<file path="config.mk">
export PLATFORM = ihp-sg13g2
export DESIGN_NAME = hazard_ctrl
export DESIGN_NICKNAME = d
export VERILOG_FILES = /design/src/rtl/pipeline_pkg.sv /design/src/rtl/md_timer.sv /design/src/rtl/hazard_ctrl.sv
export SDC_FILE = /design/constraint.sdc
export NUM_CORES = 1
export LEC_CHECK = 0
export BUFFER_PORTS_ARGS = -buffer_cell sg13g2_buf_4
export CAP_MARGIN = 20
export CORE_UTILIZATION = 50
export DETAILED_ROUTE_END_ITERATION = 16
export GPL_TIMING_DRIVEN = 0
export PLACE_DENSITY = 0.9
export SYNTH_ARGS = -nofsm -noshare
export SYNTH_HDL_FRONTEND = slang
export SYNTH_SLANG_ARGS = --single-unit
</file>
<file path="constraint.sdc">
create_clock -name clk -period 1.14 [get_ports clk]
set_input_delay 0.171 -clock clk [delete_from_list [all_inputs] [get_ports clk]]
set_output_delay 0.171 -clock clk [all_outputs]
set_load 0.1 [all_outputs]
</file>
<file path="src/rtl/pipeline_pkg.sv">
// Shared encodings and default timing constants for the 5-stage MIPS pipeline control.
package pipeline_pkg;

    typedef enum logic {
        MD_IDLE = 1'b0,
        MD_BUSY = 1'b1
    } md_state_e;

    localparam logic [1:0] MEMREAD_NONE = 2'b00;

    localparam int MUL_CYCLES_DEF = 4;
    localparam int DIV_CYCLES_DEF = 32;
    localparam int CNT_W_DEF      = 6;

endpackage

</file>
<file path="src/rtl/md_timer.sv">
// Mult/div occupancy timer: holds the pipeline frozen while the multi-cycle
// unit owns EXE and pulses md_done in its final cycle.
module md_timer
    import pipeline_pkg::*;
#(
    parameter int MUL_CYCLES = MUL_CYCLES_DEF,
    parameter int DIV_CYCLES = DIV_CYCLES_DEF,
    parameter int CNT_W      = CNT_W_DEF
) (
    input  logic clk,
    input  logic rst,
    input  logic md_start_exe,
    input  logic md_is_div_exe,
    input  logic exc_mem,
    output logic freeze,
    output logic md_done
);

    localparam logic [CNT_W-1:0] MUL_LOAD = CNT_W'(MUL_CYCLES - 1);
    localparam logic [CNT_W-1:0] DIV_LOAD = CNT_W'(DIV_CYCLES - 1);
    localparam logic [CNT_W-1:0] CNT_ONE  = CNT_W'(1);

    md_state_e        state;
    md_state_e        state_next;
    logic [CNT_W-1:0] md_cnt;
    logic [CNT_W-1:0] md_cnt_next;

    always_ff @(posedge clk) begin
        if (rst) begin
            state  <= MD_IDLE;
            md_cnt <= '0;
        end else begin
            state  <= state_next;
            md_cnt <= md_cnt_next;
        end
    end

    always_comb begin
        state_next  = state;
        md_cnt_next = md_cnt;
        freeze      = 1'b0;
        md_done     = 1'b0;
        if (exc_mem) begin
            // An exception in MEM abandons any in-flight mult/div silently.
            state_next  = MD_IDLE;
            md_cnt_next = '0;
        end else begin
            case (state)
                MD_IDLE: begin
                    if (md_start_exe) begin
                        freeze      = 1'b1;
                        md_cnt_next = md_is_div_exe ? DIV_LOAD : MUL_LOAD;
                        state_next  = MD_BUSY;
                    end
                end
                MD_BUSY: begin
                    if (md_cnt > CNT_ONE) begin
                        freeze      = 1'b1;
                        md_cnt_next = md_cnt - CNT_ONE;
                    end else begin
                        md_done     = 1'b1;
                        md_cnt_next = '0;
                        state_next  = MD_IDLE;
                    end
                end
                default: begin
                    state_next  = MD_IDLE;
                    md_cnt_next = '0;
                end
            endcase
        end
    end

endmodule

</file>
<file path="src/rtl/hazard_ctrl.sv">
// Pipeline sequencing controller: per-stage stall/flush enables from exception,
// mult/div freeze, load-use interlock and taken-branch squash, plus a stall counter.
module hazard_ctrl
    import pipeline_pkg::*;
#(
    parameter int MUL_CYCLES = MUL_CYCLES_DEF,
    parameter int DIV_CYCLES = DIV_CYCLES_DEF,
    parameter int CNT_W      = CNT_W_DEF
) (
    input  logic        clk,
    input  logic        rst,
    input  logic [4:0]  rs_id,
    input  logic [4:0]  rt_id,
    input  logic        use_rs_id,
    input  logic        use_rt_id,
    input  logic [4:0]  rd_exe,
    input  logic        RegWrite_exe,
    input  logic [1:0]  MemRead_exe,
    input  logic        branch_taken_id,
    input  logic        md_start_exe,
    input  logic        md_is_div_exe,
    input  logic        exc_mem,
    output logic        stall_pc,
    output logic        stall_if_id,
    output logic        stall_id_exe,
    output logic        stall_exe_mem,
    output logic        flush_if_id,
    output logic        flush_id_exe,
    output logic        flush_exe_mem,
    output logic        md_done,
    output logic [31:0] stall_count
);

    logic freeze;
    logic md_done_raw;
    logic load_use;

    md_timer #(
        .MUL_CYCLES (MUL_CYCLES),
        .DIV_CYCLES (DIV_CYCLES),
        .CNT_W      (CNT_W)
    ) u_md (
        .clk           (clk),
        .rst           (rst),
        .md_start_exe  (md_start_exe),
        .md_is_div_exe (md_is_div_exe),
        .exc_mem       (exc_mem),
        .freeze        (freeze),
        .md_done       (md_done_raw)
    );

    // Only a load still in EXE needs a bubble; everything else is forwarded in ID.
    assign load_use = (MemRead_exe != MEMREAD_NONE) && RegWrite_exe && (rd_exe != 5'd0) &&
                      ((use_rs_id && (rs_id == rd_exe)) || (use_rt_id && (rt_id == rd_exe)));

    assign md_done = md_done_raw & ~rst;

    always_comb begin
        stall_pc      = 1'b0;
        stall_if_id   = 1'b0;
        stall_id_exe  = 1'b0;
        stall_exe_mem = 1'b0;
        flush_if_id   = 1'b0;
        flush_id_exe  = 1'b0;
        flush_exe_mem = 1'b0;
        if (rst || exc_mem) begin
            flush_if_id   = 1'b1;
            flush_id_exe  = 1'b1;
            flush_exe_mem = 1'b1;
        end else if (freeze) begin
            stall_pc      = 1'b1;
            stall_if_id   = 1'b1;
            stall_id_exe  = 1'b1;
            stall_exe_mem = 1'b1;
            flush_exe_mem = 1'b1;
        end else if (load_use) begin
            stall_pc      = 1'b1;
            stall_if_id   = 1'b1;
            flush_id_exe  = 1'b1;
        end else if (branch_taken_id) begin
            flush_if_id   = 1'b1;
        end
    end

    always_ff @(posedge clk) begin
        if (rst) begin
            stall_count <= '0;
        end else if (stall_pc) begin
            stall_count <= stall_count + 32'd1;
        end
    end

endmodule

</file>
## Yosys cells after proc, flatten, opt, wreduce, memory -nomap -nowiden

Cells that the tools add are included.

- Bits in registers: 39
- Input port bits: 26
- Output and inout bits: 40
- Word-level logic and storage cells: 45

- Add/subtract/negate cells: 2
- Magnitude comparators: 1
- Equality and inequality tests: 3
- Muxes and demuxes: 23
- Bitwise logic cells: 3
- Reduce and logical (&&, ||, !) cells: 10

Operators by type and width:

| kind | number |
|---|---|
| adder 32 x 1 -> 32 bit (second input constant) | 1 |
| 2-to-1 mux 1 bit | 18 |
| 2-to-1 mux 6 bit | 2 |
| case mux 6 bit (2 select lines) | 1 |
| equality test 5 bit | 2 |
| > comparator 6 x 1 -> 1 bit (second input constant) | 1 |
| subtractor 6 x 1 -> 6 bit (second input constant) | 1 |
| logical AND 1 bit | 5 |
| 2-to-1 mux 5 bit | 1 |
| nonzero test 5 bit | 1 |
| logical OR 1 bit | 2 |
| inequality test 2 bit (second input constant) | 1 |
| NOT 1 bit | 2 |
| case mux 1 bit (2 select lines) | 1 |
| nonzero test 2 bit | 1 |
| OR reduction 2 bit | 1 |
| bitwise AND 1 bit | 1 |

## Longest topological paths before layout

Gate-level depths: netlist of the first run.

- Word-level depth: 7
- Depth in mapped cells: 8
- Mapped depth without buffers: 6

## By module

From an unflattened synthesis of the first run, not the netlist that was laid out.

- Cells, all modules: 306
- Area, all modules: 4472.5 µm²

By module, submodules not included:

| module | times used | cells each | area each (µm²) | seq. area each (µm²) |
|---|---|---|---|---|
| hazard_ctrl | 1 | 254 | 3714.0 | 1567.6 |
| md_timer | 1 | 52 | 758.4 | 342.9 |

## Worst setup path before layout of the first run

OpenSTA, ideal clock, no wires.

- Path type: register to output
- Start: register u_md.state
- End: output stall_id_exe
- Arrival time: 1.715 ns
- Required time: 0.969 ns
- Path slack: -0.746 ns
- Stages on the path, launching flop included: 6
- Path buffers: 2
- Cell sequence: dfrbpq_1 or2_1 buf_1 nand3_1 nor2_1 buf_1

- Word-level cells in the longest chain between the ends: 5

RTL lines:

| item | RTL line | text |
|---|---|---|
| from (decl) | md_timer.sv:23 | `md_state_e state;` |
| from (signal assigned) | md_timer.sv:33 | `state <= state_next;` |
| NOT 1 bit | md_timer.sv:48 | `case (state)` |
| case mux 1 bit (2 select lines) (*) | md_timer.sv:48 |  |
| 2-to-1 mux 1 bit (*) (3 in series) | - |  |
| to (decl) | hazard_ctrl.sv:25 | `output logic stall_id_exe,` |

Every way passes the cells marked *; elsewhere a longest branch is shown, timed or not.

## Worst setup path after layout of the first run

- Start: register u_md.state
- End: output stall_pc

- Word-level cells in the longest chain between the ends: 5

RTL lines:

| item | RTL line | text |
|---|---|---|
| NOT 1 bit | md_timer.sv:48 |  |
| case mux 1 bit (2 select lines) (*) | md_timer.sv:48 |  |
| 2-to-1 mux 1 bit (*) | - |  |
| 2-to-1 mux 1 bit (*) | hazard_ctrl.sv:70 | `end else if (freeze) begin` |
| 2-to-1 mux 1 bit (*) | hazard_ctrl.sv:66 | `if (rst \|\| exc_mem) begin` |
| to (decl) | hazard_ctrl.sv:23 | `output logic stall_pc,` |

Marked as above.

==> reports/metrics.yaml, run 1 <==
run_status: "finished, violations left"
violations: "negative setup slack"
crit_start: "u_md.state$_SDFF_PP0_"
die_h_um: 130.2
cts_hold_buf: 0
first_pass_iters: 4
min_period_ns: 1.798
cp.required_ns: 0.97
grt_overflow: 0
postSynthCellCount: 300
ys_ff_latch: 39
crit_end: "stall_pc"
min_period_over_period_pct: 157.7
synthTopCellsByArea: "dfrbpq_1 42%, a21o_1 6.7%, nand3_1 6.4%"
h-tree-depth: 3
clk_path_buf_depth: 2
peakVddDrop_v: 0.007761
grtUsageTotal_pct: 10.27
critPathMaxFanout: 6
floorplan.rows: 24
syn_to_final_growth_pct: 57.69
grt_pass1_wl_mm: 19.38
clockRootBuffer: "buf_4"
worst_r2r_endpoint: "u_md.md_cnt[4]$_SDFFE_PP0P_"
cellPowerDensity_nw_per_um2: 424.4
nets: 514
clk_latency_ns: 0.24
tap_cells: 0
antenna_found_initial: 0
crit_buf_inv: 6
die_w_um: 130.2
finalSetupViolations: 45
slew_headroom_pct: 88.10
numCtsBuffers: 9
wl_per_cell_um: 32.46
drt-vias-per-instance: 6.674
cts_tree: "done"
synth_top_area_share_pct: 42.19
timing.fmax_ghz: 0.5561
drc: 0
drv_fanout: 0
crit_top_cell: "buf_16"
cp.depth: 10
ys_warn_count: 1
slowest_delay_ns: 0.23
tightest_slew_ns: 0.2985
dr_total_vias: 3277
synth.yosys.seq_area_share_pct: 42.19
max-cap-violations: 0
grt_max_degree: 9
avgSynthCellArea_sq_um: 15.10
slowest_stage: "dfrbpq_2"
detail-route-antenna-nets: 0
cts.sinks: 39
synthDistinctLibCells: 32
r2r_start: "u_md.md_cnt[2]$_SDFFE_PP0P_"
post-dp-hpwl_mm: 8.116
drtIter0Drc: 345
gp_congestion: 0.4939
r2r_setup_slack_ns: -0.58
grt_pass1_vias: 2734
final_util_pct: 83.25
end_kind: "output pin"
port_buffers: 64
start_kind: "flop"
hold_path_class: "input pin to flop"
die_area_sq_um: 16940
synth_flop_cell: "dfrbpq_1"
coreArea_sq_um: 8578
rsz0062_at_grt: "true"
timing.final.ws_setup_ns: -0.6581
crit_family: "buffers and inverters"
num_io_pins: 66
path_class: "flop to output pin"
ff2ff_path_depth: 16
dpl_worst_slack_ns: -0.7623
p_leak_nw: 172.8
worstPathCellList: "or2_1, buf_8, nand3_1, o21ai_1, buf_4, buf_16, buf_2, and2_2, buf_16, buf_16"
path_clk_slew_ns: 0.05
skew_ns: 0.01305
syn_area_sq_um: 4529
initial_core_util_pct: 52.79
worstPathArrival_ns: 1.63
drt-total-wl_mm: 15.94
synth_top_area_cell: "dfrbpq_1"
finalHoldViolCount: 0
maxSlewViolCount: 0
antenna_cells: 0
worst_hold_path.num_cells: 4
drive_above_1_share_pct: 31.16
timing repair:
action,CTS,global route
setup buffers,31,47
gates resized for setup,43,26
endpoints found under the setup margin,40,40
pin swaps,11,16
final cells by class:
type,instances,area [sq um]
Inverter,31,170.6
Tie cell,39,283.0
Timing Repair Buffer,140,1894
Buffer,16,323.0
Sequential cell,39,1956
Fill cell,253,1437
Clock buffer,13,159.7
Multi-Input combinational cell,212,2350
Clock inverter,1,5.443
layer usage:
metal | up-vias | track usage (%) | wire, um
Metal5 | - | 0 | 21
Metal1 | 1424 | - | -
Metal2 | 1494 | 29.87 | 7604
Metal4 | 8 | 0.7159 | 2794
Metal3 | 351 | 12.87 | 5515
stage by stage:
| stage | cell area (sq um) | total power, W | hold WS, ns | TNS [ns] | std cells |
|---|---|---|---|---|---|
| finish | 7141 | 0.003031 | 0.2223 | -19.86 | 491 |
| floorplan | 4926 | 0.002071 | 0.2509 | -7.847 | 338 |
| global placement | 5855 | 0.002168 | 0.2649 | -8.858 | 402 |
| CTS | 6682 | 0.002919 | 0.1793 | -11.68 | 454 |
| detailed placement | 5942 | 0.002185 | 0.2696 | -19.64 | 414 |
| global route | 7141 | 0.003105 | 0.2210 | -23.24 | 491 |
logic make-up after synthesis:
family                    synth area share [%]
other                                   0.1603
xor gates and xnor gates                 3.205
muxes                                    3.606
DFF                                      42.19
and+or+nand+nor                          27.56
AOI/OAI and AO/OA                        15.38
buffers and inverters                    7.893
Yosys cell counts (5+ instances only):
cell type   n
dfrbpq_1   39
nand3_1    32
a21oi_1    31
inv_1      31
nor2_1     28
a21o_1     24
nand4_1    13
buf_1      11
o21ai_1    11
nor2b_1    10
mux2_1      9
xor2_1      8
nor3_1      7
and2_1      6
and4_1      5
nor4_2      5
or2_1       5
how the worst min path moves through the flow:
| stage | start | endpoint | slack (ns) |
|---|---|---|---|
| after detailed placement | u_md.md_cnt[5]$_SDFFE_PP0P_ | u_md.md_cnt[5]$_SDFFE_PP0P_ | 0.27 |
| after global routing | md_start_exe | u_md.md_cnt[5]$_SDFFE_PP0P_ | 0.22 |
| after floorplan | u_md.md_cnt[5]$_SDFFE_PP0P_ | u_md.md_cnt[5]$_SDFFE_PP0P_ | 0.25 |
| final | md_start_exe | u_md.md_cnt[5]$_SDFFE_PP0P_ | 0.22 |
| after global placement | u_md.md_cnt[5]$_SDFFE_PP0P_ | u_md.md_cnt[5]$_SDFFE_PP0P_ | 0.26 |
| after CTS | md_start_exe | u_md.md_cnt[5]$_SDFFE_PP0P_ | 0.18 |
power breakdown:
part / internal (W) / switching, W
sequential: 0.00186 / 0.00000737
clock: 0.000332 / 0.000372
combinational: 0.000214 / 0.000240
worst reg2reg max path: stages (launching register included):
cell and delay (ns):
dfrbpq_2 0.19, or4_1 0.22, buf_1 0.08, buf_1 0.06
buf_1 0.06, buf_1 0.07, buf_1 0.06, buf_1 0.06
buf_1 0.07, buf_1 0.08, buf_1 0.07, buf_1 0.06
buf_2 0.08, o21ai_1 0.19, a21oi_1 0.09, o21ai_1 0.10
a21oi_1 0.05
flip-flops by register name (all words and copies together), names as in the netlist:
name,flops
u_md.state,1
u_md.md_cnt,6
stall_count,32
cell usage in the layout, fill, tap and decap left out, types with 4 or more instances in the layout:
cell,count
buf_1,71
buf_4,68
tiehi,39
nand3_1,32
inv_1,31
dfrbpq_2,25
nor2_1,24
a21o_1,24
a21oi_1,22
dfrbpq_1,14
buf_16,13
nand4_1,13
o21ai_1,11
nor2b_1,10
buf_8,9
a21oi_2,9
mux2_1,9
xor2_1,8
buf_2,8
nor4_2,6
and2_1,5
nor2_2,5
nor3_1,5
nor3_2,5
and4_1,5
or2_1,4
Power figures use the tool's default switching activity.
==> run 2: changes to the inputs <==
Settings changed: MAX_ROUTING_LAYER set to Metal4, PLACE_DENSITY 0.9 to 0.82, REMOVE_ABC_BUFFERS set to 1.
==> run 2 against run 1 <==
The flow still finishes with violations (negative setup slack). Non-clock buffer count decreased by 9. Clock-buffer cell count decreased by 4. Global-route usage up 1.9 points. Core utilization down 4.7 points. Highest routed layer is now Metal4.
==> reports/metrics.yaml, run 2 (same netlist as run 1, synthesis figures left out) <==
coreArea_sq_um: 8578  # unchanged
cts_tree: "done"
wl_per_cell_um: 24.71  # -24%
tightest_slew_ns: 0.2556  # -0.04287 ns
grt_pass1_wl_mm: 16.95  # -13%
timing.fmax_ghz: 0.6294  # +13%
design_area_sq_um: 6735  # -5.7%
critPathMaxFanout: 3  # -3
cp.required_ns: 0.97  # about the same
peakVddDrop_v: 0.004019  # -48%
hold_path_class: "input pin to flop"
run_status: "finished, violations left"
rsz0062_at_grt: "true"
die_area_sq_um: 16940  # unchanged
drtIter0Drc: 187  # -46%
dpl_worst_slack_ns: -0.5591  # +0.2031 ns
violations: "negative setup slack"
nets: 505  # -1.8%
top_register: "stall_count"
drt-total-wl_mm: 11.81  # -26%
largest_reg_flops: 32  # unchanged
gp_congestion: 0.6082  # +23%
num_io_pins: 66  # unchanged
finalSetupViolations: 44  # -2.2%
drive_above_1_share_pct: 29.08  # -2.1 points
die_h_um: 130.2  # unchanged
cts_hold_buf: 0  # unchanged
grtUsageTotal_pct: 12.19  # +1.9 points
min_period_over_period_pct: 139.4  # -18 points
holdWs_ns: 0.2117  # -0.01062 ns
syn_to_final_growth_pct: 48.72
start_kind: "flop"
maxSlewViolCount: 0  # unchanged
grt_overflow: 0  # unchanged
grt_max_degree: 9  # unchanged
port_buffers: 65  # +1.6%
floorplan.rows: 24  # unchanged
cellPowerDensity_nw_per_um2: 426.3  # +0.44%
p_leak_nw: 174.9  # +1.2%
slowest_stage: "or4_1"
tap_cells: 0  # unchanged
numCtsBuffers: 9  # unchanged
postPlaceCellArea_sq_um: 5704  # -4.0%
clk_latency_ns: 0.23  # about the same
top_usage_layer: "Metal2"
grt_use_metal4_pct: 0.7159  # unchanged
cts.sinks: 39  # unchanged
largestRegisters: "stall_count: 32 flops, u_md.md_cnt: 6 flops, u_md.state: 1 flops"
antenna_found_initial: 0  # unchanged
detail-route-antenna-nets: 0  # unchanged
clockRootBuffer: "buf_4"
clk_path_buf_depth: 2  # unchanged
first_pass_iters: 4  # unchanged
final_cell_mix: "66 x buf_4, 57 x buf_1, 39 x tiehi, 32 x inv_1, 32 x nand3_1"
max-cap-violations: 0  # unchanged
n_fill_cell: 341  # +35%
worstPathCellList: "or4_1, or3_1, nand3_1, o21ai_1, buf_2, buf_8, o21ai_1, buf_8"
drc: 0  # unchanged
path_class: "flop to output pin"
die_w_um: 130.2  # unchanged
post-dp-hpwl_mm: 7.717  # -4.9%
worstPathArrival_ns: 1.42  # -0.21 ns
antenna_cells: 0  # unchanged
gr-usage-metal3_pct: 10.94  # -1.9 points
min_period_ns: 1.589  # -0.2094 ns
crit_family: "simple AND/OR/NAND/NOR gates"
crit_buf_inv: 3  # -3
grtUsagemetal2_pct: 25.33  # -4.5 points
h-tree-depth: 3  # unchanged
skew_ns: 0.007443  # -0.005612 ns
slew_headroom_pct: 89.80  # +1.7 points
layout_commonest_cell: "buf_4"
slowest_delay_ns: 0.22  # about the same
grt_pass1_vias: 2577  # -5.7%
drt-vias-per-instance: 5.877  # -12%
dr_total_vias: 2809  # -14%
finalHoldViolCount: 0  # unchanged
timing.final.ws_setup_ns: -0.4487  # +0.2094 ns
drv_fanout: 0  # unchanged
initial_core_util_pct: 52.79  # unchanged
path_clk_slew_ns: 0.04  # about the same
end_kind: "output pin"
## run 2: per-stage QoR
step | setup TNS (ns) | total power [W] | utilization (%) | cells
floorplan | -29.60 | 0.002032 | - | 321
global placement | -40.47 | 0.002131 | 64.81 | 386
detailed placement | -15.79 | 0.002155 | 66.50 | 406
CTS | -10.18 | 0.002825 | 74.68 | 459
global route | -13.93 | 0.002961 | 78.51 | 478
finish | -10.83 | 0.002871 | 78.51 | 478
## run 2: final cells by class
cell class	instances	area [sq um]	area share [%]
sequential	39	1945	28.88
timing repair buffer	147	1889	28.04
clock buffer	9	130.6	1.940
inverter	31	168.7	2.505
clock inverter	1	5.443	0.08082
tie	39	283.0	4.203
multi-input combinational	212	2313	34.35
## run 2: per-layer routing
metal | wire (um) | vias up
Metal3 | 4158 | 170
Metal2 | 6678 | 1244
Metal4 | 976 | 0
Metal5 | 0 | -
Metal1 | - | 1395
## run 2: path summary, 6_finish.rpt
kind | from | to | slack (ns) | cells after the start
setup / recovery | u_md.md_cnt[5]$_SDFFE_PP0P_ | flush_if_id | -0.45 | 8
hold / removal | rst | stall_count[26]$_SDFFE_PP0P_ | 0.21 | 3
setup reg to reg | u_md.md_cnt[5]$_SDFFE_PP0P_ | u_md.md_cnt[4]$_SDFFE_PP0P_ | -0.42 | 15
hold reg to reg | u_md.md_cnt[4]$_SDFFE_PP0P_ | u_md.md_cnt[4]$_SDFFE_PP0P_ | 0.31 | 2
## run 2: timing repair
item | in CTS | in global routing
cloned | 0 | 0
setup buffers | 57 | 30
setup endpoints to repair | 40 | 40
pin swaps | 28 | 29
resized for setup | 56 | 30
## run 2: where the power goes
| part | internal [W] | switching (W) |
|---|---|---|
| Combinational | 0.000168 | 0.000198 |
| Clock | 0.000293 | 0.000340 |
| Sequential | 0.00187 | 0.00000746 |
| Total | 0.00233 | 0.000545 |
## run 2: worst reg2reg max path, stage by stage, from the launching register on
cell      delay [ns]
dfrbpq_2        0.19
or4_1           0.22
buf_1           0.08
buf_1           0.07
buf_1           0.06
buf_1           0.06
buf_1           0.07
buf_1           0.06
buf_1           0.06
buf_1           0.06
buf_1           0.06
buf_2           0.08
o21ai_1         0.16
a21oi_1         0.07
o21ai_1         0.09
a21oi_1         0.05
